**src/rtl/seq_divider_if.sv**
```systemverilog
// Handshake and result bundle for seq_divider: operands/start in, ready/done/results out.
interface seq_divider_if #(
   parameter int N = 4
);
   logic         start;
   logic [N-1:0] a;
   logic [N-1:0] b;
   logic         ready;
   logic         done;
   logic [N-1:0] q;
   logic [N-1:0] r;
   logic         dbz;

   modport master (output start, a, b, input ready, done, q, r, dbz);
   modport slave  (input start, a, b, output ready, done, q, r, dbz);
endinterface

```
**src/rtl/seq_divider.sv**
```systemverilog
// Restoring shift-subtract unsigned divider, one quotient bit per clock.
// Optional feature macro: SEQ_DIVIDER_DBZ_EN (early divide-by-zero completion with dbz flag).
module seq_divider #(
   parameter int N = 4
) (
   input  logic          clk,
   input  logic          rst,
   seq_divider_if.slave  bus
);
   typedef enum logic [1:0] {
      IDLE = 2'd0,
      RUN  = 2'd1,
      DONE = 2'd2
   } state_t;

   localparam int CW = $clog2(N);

   state_t       state_r;
   state_t       next_state_s;
   logic [N-1:0] work_r;
   logic [N-1:0] dvs_r;
   logic [N-1:0] rem_r;
   logic [CW-1:0] cnt_r;
   logic [N-1:0] q_r;
   logic [N-1:0] r_r;
   logic         dbz_r;

   logic [N:0]   shifted_s;
   logic [N-1:0] trial_s;
   logic [N-1:0] rem_next_s;
   logic         qbit_s;
   logic         zero_div_s;

`ifdef SEQ_DIVIDER_DBZ_EN
   assign zero_div_s = (bus.b == {N{1'b0}});
`else
   assign zero_div_s = 1'b0;
`endif

   assign bus.ready = (state_r == IDLE);
   assign bus.done  = (state_r == DONE);
   assign bus.q     = q_r;
   assign bus.r     = r_r;
   assign bus.dbz   = dbz_r;

   // One restoring step; a successful subtract always yields a value below b, so N bits suffice.
   always_comb begin
      shifted_s = {1'b0, rem_r, work_r[N-1]} >> 1;
      shifted_s = {rem_r, work_r[N-1]};
      trial_s   = shifted_s[N-1:0] - dvs_r;
      qbit_s    = (shifted_s >= {1'b0, dvs_r});
      if (qbit_s) begin
         rem_next_s = trial_s;
      end else begin
         rem_next_s = shifted_s[N-1:0];
      end
   end

   // Next-state decode.
   always_comb begin
      next_state_s = state_r;
      case (state_r)
         IDLE: begin
            if (bus.start) begin
               if (zero_div_s) begin
                  next_state_s = DONE;
               end else begin
                  next_state_s = RUN;
               end
            end else begin
               next_state_s = IDLE;
            end
         end
         RUN: begin
            if (cnt_r == {CW{1'b0}}) begin
               next_state_s = DONE;
            end else begin
               next_state_s = RUN;
            end
         end
         DONE:    next_state_s = IDLE;
         default: next_state_s = IDLE;
      endcase
   end

   // State register.
   always_ff @(posedge clk or posedge rst) begin
      if (rst) begin
         state_r <= IDLE;
      end else begin
         state_r <= next_state_s;
      end
   end

   // Datapath: the dividend register empties from the top while quotient bits fill it from the bottom.
   always_ff @(posedge clk or posedge rst) begin
      if (rst) begin
         work_r <= {N{1'b0}};
         dvs_r  <= {N{1'b0}};
         rem_r  <= {N{1'b0}};
         cnt_r  <= {CW{1'b0}};
         q_r    <= {N{1'b0}};
         r_r    <= {N{1'b0}};
         dbz_r  <= 1'b0;
      end else begin
         case (state_r)
            IDLE: begin
               if (bus.start) begin
                  work_r <= bus.a;
                  dvs_r  <= bus.b;
                  rem_r  <= {N{1'b0}};
                  cnt_r  <= CW'(N - 1);
                  if (zero_div_s) begin
                     q_r   <= {N{1'b1}};
                     r_r   <= bus.a;
                     dbz_r <= 1'b1;
                  end
               end
            end
            RUN: begin
               work_r <= {work_r[N-2:0], qbit_s};
               rem_r  <= rem_next_s;
               if (cnt_r == {CW{1'b0}}) begin
                  q_r   <= {work_r[N-2:0], qbit_s};
                  r_r   <= rem_next_s;
                  dbz_r <= 1'b0;
               end else begin
                  cnt_r <= cnt_r - CW'(1);
               end
            end
            default: begin
            end
         endcase
      end
   end
endmodule

```
**src/flat_wrapper.sv**
```systemverilog
// flat-port wrapper written by rule: the top's interface ports become plain ports
module seq_divider_flat 
#(
   parameter int N = 4
)
  (clk, rst, bus_start, bus_a, bus_b, bus_ready, bus_done, bus_q, bus_r, bus_dbz);
  seq_divider_if #(.N(N)) bus_i ();
  input  logic clk;
  input  logic rst;
  input wire logic [$bits(bus_i.start)-1:0] bus_start;
  input wire logic [$bits(bus_i.a)-1:0] bus_a;
  input wire logic [$bits(bus_i.b)-1:0] bus_b;
  output wire logic [$bits(bus_i.ready)-1:0] bus_ready;
  output wire logic [$bits(bus_i.done)-1:0] bus_done;
  output wire logic [$bits(bus_i.q)-1:0] bus_q;
  output wire logic [$bits(bus_i.r)-1:0] bus_r;
  output wire logic [$bits(bus_i.dbz)-1:0] bus_dbz;
  assign bus_i.start = bus_start;
  assign bus_i.a = bus_a;
  assign bus_i.b = bus_b;
  assign bus_ready = bus_i.ready;
  assign bus_done = bus_i.done;
  assign bus_q = bus_i.q;
  assign bus_r = bus_i.r;
  assign bus_dbz = bus_i.dbz;
  seq_divider #(.N(N)) u_core (.clk(clk), .rst(rst), .bus(bus_i));
endmodule
```
**config.mk**
```make
export PLATFORM = asap7
export DESIGN_NAME = seq_divider_flat
export DESIGN_NICKNAME = d
export VERILOG_FILES = /design/src/rtl/seq_divider_if.sv /design/src/rtl/seq_divider.sv /design/src/flat_wrapper.sv
export SDC_FILE = /design/constraint.sdc
export NUM_CORES = 1
export LEC_CHECK = 0
export BUFFER_PORTS_ARGS = -buffer_cell BUFx2_ASAP7_75t_R
export CAP_MARGIN = 20
export CELL_PAD_IN_SITES_DETAIL_PLACEMENT = 0
export CELL_PAD_IN_SITES_GLOBAL_PLACEMENT = 2
export CORE_UTILIZATION = 39
export CORNER = WC
export DETAILED_ROUTE_END_ITERATION = 16
export PLACE_DENSITY = 0.8
export SLEW_MARGIN = 20
export SYNTH_ARGS = -nofsm -noshare
export SYNTH_HDL_FRONTEND = slang
export SYNTH_SLANG_ARGS = --single-unit
export TNS_END_PERCENT = 5
```
**constraint.sdc**
```tcl
# times in ps, capacitances in fF
create_clock -name clk -period 430 [get_ports clk]
set_input_delay 86 -clock clk [delete_from_list [all_inputs] [get_ports clk]]
set_output_delay 86 -clock clk [all_outputs]
set_load 1 [all_outputs]
```
-- Word-level counts from Yosys, hierarchy flattened
Index checks and enable logic that the tools add are counted.
- input bits: 11
- word-level logic and storage cells: 32
- bits in registers: 24
- muxes and demuxes: 11
- $add $sub $neg: 2
- reduce and logical (&&, ||, !) cells: 7
- equal/unequal tests: 4
- magnitude comparators: 1
- operator list (cell ; count):
    $pmux W4 S2 ; 2
    $mux W4 ; 3
    $pmux W2 S2 ; 2
    $mux W2 ; 3
    $reduce_and A2 Y1 ; 3
    $ge A5 B4 Y1 ; 1
    $logic_not A2 Y1 ; 2
    $ne A2 B2 Y1 const B ; 2
    $sub A4 B4 Y4 ; 1
    $reduce_and A3 Y1 ; 1
    $eq A2 B1 Y1 const B ; 1
    $eq A2 B2 Y1 const B ; 1
    $reduce_bool A2 Y1 ; 1
    $sub A2 B1 Y2 const B ; 1
    $mux W1 ; 1

-- Longest topological paths before layout
Gate-level depths: netlist (run 1).
- word-level depth: 3
- gate-level depth with buffers: 8
- depth with buffers taken out: 7

-- Worst setup path before layout (run 1)
OpenSTA, ideal clock, no wires.
- path kind: register -> register
- start: register u_core.dvs_r[0]
- end: register u_core.rem_r[2]
- data required time: 419.1 ps
- setup time: 10.9 ps
- buffers on the path: 1
- arrival time: 396.7 ps
- stages on the path, launching flop included: 8
- setup slack: 22.4 ps
- cell sequence: DFFASRHQNx1 INVx1 NAND2x1 FAx1 XOR2x2 OR4x1 AO32x1 BUFx3
- word-level cells in the longest chain between the ends: 3
- RTL lines (item ; line ; text):
    from (decl) ; seq_divider.sv:21 ; logic [N-1:0] dvs_r;
    from (signal assigned) ; seq_divider.sv:99 ; dvs_r <= {N{1'b0}};
    from (signal assigned) ; seq_divider.sv:110 ; dvs_r <= bus.b;
    $sub A4 B4 Y4 / $ge A5 B4 Y1 (equally long branches) ; seq_divider.sv:50, seq_divider.sv:51 ;
    $mux W4 (*) ; seq_divider.sv:52 ; if (qbit_s) begin
    $pmux W4 S2 (*) ; seq_divider.sv:106 ; case (state_r)
    to (signal assigned) ; seq_divider.sv:100 ; rem_r <= {N{1'b0}};
    to (signal assigned) ; seq_divider.sv:111 ; rem_r <= {N{1'b0}};
    to (signal assigned) ; seq_divider.sv:122 ; rem_r <= rem_next_s;
    to (decl) ; seq_divider.sv:22 ; logic [N-1:0] rem_r;
Mark *: on every way between the ends. The rest lies on a longest branch, timed or not.
A chain may end at the register's enable or synchronous reset.

-- Final worst setup path (run 1)
- start: register u_core.state_r[0]
- end: output port bus_ready
- word-level cells in the longest chain between the ends: 1
- RTL lines (item ; line ; text):
    from (decl) ; seq_divider.sv:18 ; state_t state_r;
    from (signal assigned) ; seq_divider.sv:91 ; state_r <= next_state_s;
    $logic_not A2 Y1 ; seq_divider.sv:40 ; assign bus.ready = (state_r == IDLE);
    to (decl) ; flat_wrapper.sv:13 ; output wire logic [$bits(bus_i.ready)-1:0] bus_ready;
No other way between the ends.

==> results of run 1 <==
## through the flow
step / util (%) / instance area, um^2 / hold slack, ps / setup WS, ps
after global placement: 47.3 / 25.7 / 92.6 / 50.4
after floorplan: - / 23.0 / 88.0 / 22.4
after detailed placement: 47.3 / 25.7 / 93.4 / 45.3
final: 47.8 / 26.0 / 30.6 / 24.4
after global routing: 47.8 / 26.0 / 23.2 / 8.01
after CTS: 47.8 / 26.0 / 29.6 / 20.7
## layout make-up
type,count,area (um^2),area share [%]
clock buffer,3,0.219,0.842
clock inverter,1,0.0729,0.281
inverter,22,1.12,4.32
multi-input combinational,96,10.8,41.7
sequential,24,9.10,35.0
tap,54,1.57,6.06
tie,25,1.09,4.21
timing repair buffer,26,1.97,7.58
## registers in the layout, summed over array words and instances, names as in the netlist
register,flops
u_core.cnt_r,2
u_core.bus.q,4
u_core.state_r,2
u_core.bus.r,4
u_core.dvs_r,4
u_core.rem_r,4
u_core.work_r,4
## cells in the mapped netlist, types with 2 or more instances
cell type     n
DFFASRHQNx1  24
INVx1        16
NAND2x1      14
AO21x1       11
OA21x2       11
OR3x1         7
NOR2x1        6
AND2x2        5
AO31x2        5
AOI21x1       5
OAI21x1       5
AND3x1        4
BUFx3         4
OA211x2       4
AO32x1        3
INVx2         3
AND4x2        2
BUFx2         2
BUFx6f        2
INVx4         2
OR4x1         2
## where the power goes
group / internal, mW / switching, mW
sequential: 0.0885 / 0.0263
combinational: 0.102 / 0.105
clock: 0.00652 / 0.0166
## per-layer routing
| layer | GRT usage (%) | vias up |
|---|---|---|
| M7 | 0 | - |
| M6 | 0 | 0 |
| M5 | 2.11 | 0 |
| M4 | 1.79 | 14 |
| M3 | 11.5 | 54 |
| M2 | 12.2 | 813 |
| M1 | - | 579 |
## cell families after synthesis
logic type,count (synthesis)
xor+xnor,2
simple gates,44
flops,24
fa+ha+maj,1
compound gates,49
buf+inv,31
other cells,2
## worst paths after layout
kind                                                endpoint  slack, ps  cells past startpoint
min in group asynchronous        u_core.bus.r[3]$_DFFE_PP0P_         59                      3
worst max register to register   u_core.rem_r[0]$_DFFE_PP0P_         39                      5
worst min-delay path             u_core.dvs_r[3]$_DFFE_PP0P_         31                      2
worst min register to register  u_core.work_r[1]$_DFFE_PP0P_         91                      1
worst max-delay path                               bus_ready         24                      3
max in group asynchronous        u_core.dvs_r[0]$_DFFE_PP0P_        325                      3
==> out/qor.txt, run 1 <==
vias in the first global route: 1421
synth top area cells: DFFASRHQNx1 (41%), NAND2x1 (5.6%), AO31x2 (5.3%)
Peak VDD IR: 2.16 mV
Yosys cell types: 37
Setup crit start kind: flip-flop
flops & latches, synth: 24
Hold Path Class: input pin to flip-flop
RSZ-0062 raised after global routing: false
Layout area overhead: 17.9%
Initial Util: 40.6%
CTS tree: built
final clock period utilization by the worst path: 94.3%
chip height: 9.52 um
I/O Buffers: 20
max-cap violation count: 0
First-pass DRT Iterations: 4
post-synthesis simple-gate area fraction: 19.1%
critical path class: flip-flop to output pin
minimum clock period: 406 ps
top-area cell type share of the netlist area: 41.3%
Adder-Cell Fraction of Synth Area: 0.927%
cell area power density: 13300 mW/mm^2
post_cts resized: 0
largest net degree at the start of global routing: 25
sequential share of the synthesized area: 41.3%
Final Power: 0.345 mW
WL/cell: 1.56 um
DRC Markers: 0
crit-path max FO: 7
setup bufs post-CTS: 0
status: complete, no violations
largest family of logic cells by synthesized area: compound AO/OA/AOI/OAI gates
GPL Wtd Cong: 0.499
via count: 1460
Worst setup EP type: output pin
min-delay src: bus_b[3]
H-tree depth: 1
Detail Placement HPWL: 308 um
clk slew on worst S/H paths: 66 ps
commonest non-fill, non-tap cell in the layout: BUFx2
clk sink count: 24
post-synthesis async set-or-reset flop share: 100%
# placed instances: 247
CP Cell Sequence: BUFx2 > AND2x2 > BUFx2
most frequent cells in the layout: BUFx2 (28), DFFASRHQNx1 (24), TIEHIx1 (24)
Max Used Layer: M5
max-slew violation count: 0
Crit path top cell by count: BUFx2
Fill cells: 312
Setup TNS Final: 0 ps
CP Data Required Time: 344 ps
Post-Synthesis Cells: 153
DR WL M3: 195 um
CP delay by family, top: flip-flops
Ports: 22
Worst Max-Slew Pin Slew: 164 ps
slowest CP cell: DFFASRHQNx1
Clock Latency Late Sink: 76 ps
fraction of layout cells with a size suffix above 1: 35.0%
Critical Path Start: u_core.state_r[0]$_DFF_PP0_
global-route total usage across every layer: 5.66%
Post-CTS Hold Buffers: 0
DR WL M4: 24 um
WL M2: 156 um
Arrival @ worst endpoint: 320 ps
Worst Skew: 7.18 ps
total routed wirelength: 391 um
complex-gate fraction of the synthesized area: 27.7%
drt via density: 5.82
Die Width: 9.52 um
XOR/XNOR Fraction of Synth Area: 1.46%
Core ar.: 54.3 um^2
ys flop type: DFFASRHQNx1
post-route insts no fill: 251
number of buffer and inverter stages on the critical path: 2
Synth Area per Inst: 0.144 um^2
leading area contributor after synthesis: DFFASRHQNx1
standard-cell row count: 27
LEAKAGE: 217 nW
final setup fails: 0
first-pass GRT wire length: 643 um
ant diodes: 0
gr ovfl total: 0
relative slew slack: 48.7%
Post-Syn Area: 22.0 um^2
Fmax: 2470 MHz
Nets: 210
die area: 90.5 um^2
Final Hold Violating Endpoints: 0
warnings from Yosys: 1
cts bufs inserted: 3
Iter 0 DRT Violations: 39
Worst R2R Start: u_core.dvs_r[3]$_DFFE_PP0P_
delay of the slowest cell on the worst path: 122 ps
antenna-violating nets left: 0
root buf cell: BUFx2
Bufs on Longest Clock Path: 2
Note: power is estimated with default switching activity, not from simulation.
==> run 2: changes to the inputs <==
ABC_AREA = 1   (was default)
CORE_UTILIZATION = 38   (was 39)
PLACE_DENSITY = 0.79   (was 0.8)
==> run 2 against run 1 <==
Compared with the run above: fmax grew 3.4%; setup slack gained 14 ps; clock power shrank 13%; hold slack gained 3.1 ps; global-route usage shrank 0.78 points; clock skew shrank 0.59 ps; area after synthesis shrank 12%; cell count shrank 6.8%; register-to-register slack is essentially flat; first-iteration DRC count shrank 54%; sequential share of layout area grew 3.3 points; total power grew 0.90%; critical path type is now flip-flop to flip-flop.
==> out/qor.txt, run 2 <==
min-delay src: bus_b[1] (was bus_b[3])
Fin Hold WS: 33.7 ps (was 30.6 ps)
Worst setup EP type: flip-flop (was output pin)
flops & latches, synth: 24 (unchanged)
Fmax: 2550 MHz (was 2470 MHz)
crit-path max FO: 8 (was 7)
WL/cell: 1.32 um (was 1.56 um)
Critical Path Start: u_core.rem_r[0]$_DFFE_PP0P_ (was u_core.state_r[0]$_DFF_PP0_)
First-pass DRT Iterations: 2 (was 4)
Post-CTS Hold Buffers: 0 (unchanged)
total routed wirelength: 308 um (was 391 um)
chip height: 9.16 um (was 9.52 um)
sequential share of the synthesized area: 46.7% (was 41.3%)
fin util: 47.4% (was 47.8%)
final clock period utilization by the worst path: 91.2% (was 94.3%)
Final Cell Area: 23.7 um^2 (was 26.0 um^2)
largest net degree at the start of global routing: 15 (was 25)
most frequent cells in the layout: BUFx2 (29), DFFASRHQNx1 (24), TIEHIx1 (24) (was BUFx2 (28), DFFASRHQNx1 (24), TIEHIx1 (24))
Die Width: 9.16 um (was 9.52 um)
Worst Max-Slew Pin Slew: 149 ps (was 164 ps)
setup bufs post-CTS: 0 (unchanged)
ys flop type: DFFASRHQNx1 (unchanged)
sequential share of power: 31.9% (was 33.3%)
H-tree depth: 1 (unchanged)
Arrival @ worst endpoint: 439 ps (was 320 ps)
standard-cell row count: 26 (was 27)
Layout area overhead: 21.8% (was 17.9%)
Iter 0 DRT Violations: 18 (was 39)
CTS tree: built (unchanged)
root buf cell: BUFx2 (unchanged)
Fill cells: 263 (was 312)
CP Cell Sequence: INVx2 > AOI22x1 > AOI21x1 > AOI21x1 > BUFx3 > NAND2x2 > OAI21x1 > OAI21x1 (was BUFx2 > AND2x2 > BUFx2)
cell area power density: 14700 mW/mm^2 (was 13300 mW/mm^2)
max-cap violation count: 0 (unchanged)
clk slew on worst S/H paths: 59 ps (was 66 ps)
critical path class: flip-flop to flip-flop (was flip-flop to output pin)
antenna-violating nets left: 0 (unchanged)
Worst Skew: 6.59 ps (was 7.18 ps)
warnings from Yosys: 1 (unchanged)
die area: 83.9 um^2 (was 90.5 um^2)
commonest non-fill, non-tap cell in the layout: BUFx2 (unchanged)
LEAKAGE: 192 nW (was 217 nW)
top-area cell type share of the netlist area: 46.7% (was 41.3%)
Setup TNS Final: 0 ps (unchanged)
Final Power: 0.348 mW (was 0.345 mW)
Peak VDD IR: 3.04 mV (was 2.16 mV)
Post-Synthesis Cells: 133 (was 153)
Initial Util: 38.9% (was 40.6%)
I/O Buffers: 20 (unchanged)
cts bufs inserted: 3 (unchanged)
Yosys cell types: 28 (was 37)
reg2reg path depth: 8 (was 5)
Internal: 0.195 mW (was 0.197 mW)
post_cts resized: 0 (unchanged)
fraction of layout cells with a size suffix above 1: 29.1% (was 35.0%)
R2R Setup Slk: 38 ps (was 39 ps)
GPL Wtd Cong: 0.496 (was 0.499)
minimum clock period: 392 ps (was 406 ps)
post-synthesis async set-or-reset flop share: 100% (unchanged)
Final Hold Violating Endpoints: 0 (unchanged)
Nets: 196 (was 210)
slowest CP cell: DFFASRHQNx1 (unchanged)
via count: 1197 (was 1460)
global-route total usage across every layer: 4.88% (was 5.66%)
Bufs on Longest Clock Path: 2 (unchanged)
ant diodes: 0 (unchanged)
vias in the first global route: 1140 (was 1421)
Worst R2R Start: u_core.rem_r[0]$_DFFE_PP0P_ (was u_core.dvs_r[3]$_DFFE_PP0P_)
clk sink count: 24 (unchanged)
top-count cell post-synth: DFFASRHQNx1 (unchanged)
part of the power in the clock network: 5.8% (was 6.7%)
Comb power frac: 62.3% (was 60.0%)
dpl cell area: 23.5 um^2 (was 25.7 um^2)
Core ar.: 50.0 um^2 (was 54.3 um^2)
Post-Syn Area: 19.5 um^2 (was 22.0 um^2)
Reg-to-Reg End: u_core.rem_r[1]$_DFFE_PP0P_ (was u_core.rem_r[0]$_DFFE_PP0P_)
switch share: 43.9% (was 42.8%)
NetSw: 0.153 mW (was 0.148 mW)
max-slew violation count: 0 (unchanged)
drt via density: 5.12 (was 5.82)
Clock Latency Late Sink: 71 ps (was 76 ps)
Setup crit start kind: flip-flop (unchanged)
CP Data Required Time: 477 ps (was 344 ps)
gr ovfl total: 0 (unchanged)
delay of the slowest cell on the worst path: 130 ps (was 122 ps)
Detail Placement HPWL: 252 um (was 308 um)
first-pass GRT wire length: 526 um (was 643 um)
synth top area cells: DFFASRHQNx1 (47%), NOR2x1 (7.6%), AO21x1 (6.7%) (was DFFASRHQNx1 (41%), NAND2x1 (5.6%), AO31x2 (5.3%))
Worst Hold Path EP: u_core.dvs_r[1]$_DFFE_PP0P_ (was u_core.dvs_r[3]$_DFFE_PP0P_)
final setup fails: 0 (unchanged)
Ports: 22 (unchanged)
DRC Markers: 0 (unchanged)
Hold Path Class: input pin to flip-flop (unchanged)
relative slew slack: 53.6% (was 48.7%)
Synth top cells by count: DFFASRHQNx1 (24), INVx1 (19), NOR2x1 (17) (was DFFASRHQNx1 (24), INVx1 (16), NAND2x1 (14))
Synth Area per Inst: 0.146 um^2 (was 0.144 um^2)
leading area contributor after synthesis: DFFASRHQNx1 (unchanged)
hold path cells: 2 (unchanged)
status: complete, no violations (unchanged)
RSZ-0062 raised after global routing: false (unchanged)
[run 2: cell count changes in the layout (fill, tap and decap cells not counted), moves of 5 or more]
| cell | delta |
|---|---|
| AO31x2 | -5 |
| NAND2x1 | -7 |
| NAND2x2 | +6 |
| NOR2x1 | +11 |
| OA21x2 | -10 |
| OAI21x1 | +5 |
| OR3x1 | -7 |
[run 2: stage by stage]
step / worst slack, ps / instances
final: 37.9 / 234
after global routing: 21.1 / 234
after CTS: 34.4 / 234
after detailed placement: 37.2 / 231
after global placement: 49.6 / 231
after floorplan: 55.6 / 156
[run 2: area by class of cell]
cell class                      count  area (um^2)  area share [%]
Clock buffer                        3        0.219           0.922
Inverter                           23         1.08            4.55
Multi-Input combinational cell     78         8.50            35.8
Sequential cell                    24         9.10            38.4
Tap cell                           52         1.52            6.39
Tie cell                           25         1.09            4.61
Timing Repair Buffer               29         2.22            9.34
[run 2: power by group through the flow]
stage	Combinational [mW]	Clock [mW]	Sequential, mW
2_1_floorplan	0.192	0	0.113
3_5_place_dp	0.219	0	0.113
4_1_cts	0.219	0.0211	0.111
6_report	0.217	0.0202	0.111
3_3_place_gp	0.217	0	0.112
5_1_grt	0.230	0.0223	0.113
[run 2: worst max-delay path: cells and delay by family (launching register included)]
family,cells,cell delay [ps]
flops,1,130
simple gates,1,24
buf+inv,2,88
compound gates,5,123
[run 2: worst max path at each step]
stage                                             end  slack (ps)  depth (start not counted)
after floorplan           u_core.rem_r[0]$_DFFE_PP0P_          56                          8
after detailed placement  u_core.rem_r[1]$_DFFE_PP0P_          37                          8
final                     u_core.rem_r[1]$_DFFE_PP0P_          38                          8
after global routing      u_core.rem_r[0]$_DFFE_PP0P_          21                          8
after CTS                 u_core.rem_r[0]$_DFFE_PP0P_          34                          8
after global placement    u_core.rem_r[0]$_DFFE_PP0P_          50                          8
[run 2: layer usage]
metal / up-vias / wire [um] / GRT usage (%)
M1: 482 / - / -
M2: 646 / 134 / 11.1
M3: 55 / 137 / 9.01
M4: 14 / 24 / 1.68
M5: 0 / 13 / 2.20
M6: 0 / 0 / 0
M7: - / 0 / 0
[run 2: cell families after synthesis]
| group | Yosys count | share of synthesized area, % |
|---|---|---|
| buffers and inverters | 29 | 9.21 |
| DFF | 24 | 46.7 |
| AOI/OAI and AO/OA | 37 | 20.2 |
| adders and majority gates | 1 | 1.05 |
| xor gates and xnor gates | 5 | 4.12 |
| other | 2 | 0.449 |
| and+or+nand+nor | 35 | 18.3 |
==> run 3: changes to the inputs <==
REMOVE_ABC_BUFFERS = 1   (was default)
SKIP_CTS_REPAIR_TIMING = 1   (was default)
==> run 3 against run 2 <==
Compared with the run above: sequential power about the same; utilization down 0.088 points; first-iteration DRC count up 11%; total power up 0.52%; cell area down 0.18%; register-to-register slack about the same; non-clock buffer count down 2; cell count down 0.43%; wire length down 3.6%; combinational power down 3%; clock skew up 0.63 ps; critical path type unchanged.
==> out/qor.txt, run 3 (synthesis results as in run 2) <==
slowest CP cell: DFFASRHQNx1 (unchanged)
NetSw: 0.152 mW (was 0.153 mW)
cts bufs inserted: 3 (unchanged)
GPL Wtd Cong: 0.506 (was 0.496)
# placed instances: 229 (was 231)
FF/Latch Area: 9.10 um^2 (unchanged)
critical path class: flip-flop to flip-flop (unchanged)
Detail Placement HPWL: 247 um (was 252 um)
gr ovfl total: 0 (unchanged)
Ports: 22 (unchanged)
crit-path max FO: 10 (was 8)
Layout area overhead: 21.6% (was 21.8%)
Multi-input gate area: 8.50 um^2 (unchanged)
clk slew on worst S/H paths: 62 ps (was 59 ps)
final setup fails: 0 (unchanged)
switch share: 43.4% (was 43.9%)
Bufs on Longest Clock Path: 2 (unchanged)
number of buffer and inverter stages on the critical path: 2 (unchanged)
vias in the first global route: 1136 (was 1140)
post-route insts no fill: 233 (was 234)
Nets: 194 (was 196)
clk sink count: 24 (unchanged)
total routed wirelength: 297 um (was 308 um)
Arrival @ worst endpoint: 437 ps (was 439 ps)
most frequent cells in the layout: BUFx2 (28), DFFASRHQNx1 (24), TIEHIx1 (24) (was BUFx2 (29), DFFASRHQNx1 (24), TIEHIx1 (24))
Peak VDD IR: 2.85 mV (was 3.04 mV)
status: complete, no violations (unchanged)
ant diodes: 0 (unchanged)
standard-cell row count: 26 (unchanged)
WL/cell: 1.27 um (was 1.32 um)
DRC Markers: 0 (unchanged)
GR M3 Demand/Resource: 8.39% (was 9.01%)
Fill cells: 271 (was 263)
relative slew slack: 54.0% (was 53.6%)
Die Width: 9.16 um (unchanged)
RSZ-0062 raised after global routing: false (unchanged)
die area: 83.9 um^2 (unchanged)
via count: 1189 (was 1197)
chip height: 9.16 um (unchanged)
max-cap violation count: 0 (unchanged)
delay of the slowest cell on the worst path: 130 ps (about the same)
Hold Path Class: input pin to flip-flop (unchanged)
Worst setup EP type: flip-flop (unchanged)
Setup crit start kind: flip-flop (unchanged)
commonest non-fill, non-tap cell in the layout: BUFx2 (unchanged)
I/O Buffers: 20 (unchanged)
root buf cell: BUFx2 (unchanged)
drt via density: 5.10 (was 5.12)
Comb power frac: 60.5% (was 62.3%)
Worst Max-Slew Pin Slew: 147 ps (was 149 ps)
sequential share of power: 31.8% (was 31.9%)
Initial Util: 38.9% (unchanged)
global-route total usage across every layer: 4.74% (was 4.88%)
M2 GRT Util: 11.6% (was 11.1%)
CP Cell Sequence: INVx2 > AOI22x1 > AOI21x1 > AOI21x1 > BUFx3 > NAND2x2 > OAI21x1 > AOI21x1 (was INVx2 > AOI22x1 > AOI21x1 > AOI21x1 > BUFx3 > NAND2x2 > OAI21x1 > OAI21x1)
Worst Skew: 7.22 ps (was 6.59 ps)
minimum clock period: 393 ps (was 392 ps)
Core ar.: 50.0 um^2 (unchanged)
Fmax: 2540 MHz (was 2550 MHz)
max-slew violation count: 0 (unchanged)
cell area power density: 14800 mW/mm^2 (was 14700 mW/mm^2)
CP delay by family, top: flip-flops (unchanged)
CTS tree: built (unchanged)
H-tree depth: 1 (unchanged)
LEAKAGE: 188 nW (was 192 nW)
M4 usage: 1.53% (was 1.68%)
part of the power in the clock network: 7.7% (was 5.8%)
fraction of layout cells with a size suffix above 1: 28.7% (was 29.1%)
largest net degree at the start of global routing: 15 (unchanged)
GRT busiest layer: M2 (unchanged)
Iter 0 DRT Violations: 20 (was 18)
Final Hold Violating Endpoints: 0 (unchanged)
CP Data Required Time: 474 ps (was 477 ps)
First-pass DRT Iterations: 2 (unchanged)
Setup TNS Final: 0 ps (unchanged)
Internal: 0.198 mW (was 0.195 mW)
final clock period utilization by the worst path: 91.4% (was 91.2%)
first-pass GRT wire length: 516 um (was 526 um)
Crit path top cell by count: AOI21x1
Clock Latency Late Sink: 73 ps (was 71 ps)
antenna-violating nets left: 0 (unchanged)
==> run 3: path summary, 6_finish.rpt <==
| path | cells after the start | endpoint | slack (ps) | startpoint |
|---|---|---|---|---|
| worst max-delay path | 8 | u_core.bus.r[0]$_DFFE_PP0P_ | 37 | u_core.rem_r[0]$_DFFE_PP0P_ |
| worst min-delay path | 2 | u_core.dvs_r[1]$_DFFE_PP0P_ | 31 | bus_b[1] |
| worst max register to register | 8 | u_core.bus.r[0]$_DFFE_PP0P_ | 37 | u_core.rem_r[0]$_DFFE_PP0P_ |
| worst min register to register | 2 | u_core.bus.q[2]$_DFFE_PP0P_ | 98 | u_core.bus.q[2]$_DFFE_PP0P_ |
| max in group asynchronous | 3 | u_core.work_r[1]$_DFFE_PP0P_ | 274 | rst |
| min in group asynchronous | 2 | u_core.bus.r[1]$_DFFE_PP0P_ | 35 | rst |
==> run 3: area by class of cell <==
type,count,area share [%]
Clock buffer,4,1.66
Timing Repair Buffer,27,8.44
Tie cell,25,4.62
Inverter,23,4.56
Tap cell,52,6.40
Multi-Input combinational cell,78,35.9
Sequential cell,24,38.4
==> run 3: worst register-to-register path, stage by stage (launching register included) <==
cell and delay, ps:
DFFASRHQNx1 130, INVx2 38, AOI22x1 22, AOI21x1 30, AOI21x1 18, BUFx3 52
NAND2x2 26, OAI21x1 25, AOI21x1 22
==> run 3: metrics by stage <==
step | setup slack, ps | power [mW] | instance area, um^2 | utilization (%) | hold WS (ps)
floorplan | 18.9 | 0.290 | 19.8 | - | 93.2
global placement | 45.9 | 0.325 | 23.3 | 46.5 | 99.0
detailed placement | 43.6 | 0.326 | 23.3 | 46.5 | 101
CTS | 35.2 | 0.353 | 23.7 | 47.3 | 28.3
global route | 18.8 | 0.366 | 23.7 | 47.3 | 24.5
finish | 37.0 | 0.350 | 23.7 | 47.3 | 31.3
==> run 3: power by group through the flow <==
stage	clock network (mW)	logic (mW)	registers [mW]
4_1_cts	0.0278	0.214	0.111
3_3_place_gp	0	0.212	0.113
5_1_grt	0.0293	0.224	0.113
3_5_place_dp	0	0.214	0.113
2_1_floorplan	0	0.176	0.114
6_report	0.0270	0.211	0.111
==> run 3: layer usage <==
| metal | wire length [um] | share of wire (%) | vias to the layer above |
|---|---|---|---|
| M4 | 19 | 6.4 | 13 |
| M5 | 10 | 3.4 | 0 |
| M7 | 0 | 0 | - |
| M1 | - | - | 479 |
| M3 | 134 | 45 | 52 |
| M6 | 0 | 0 | 0 |
| M2 | 133 | 45 | 645 |
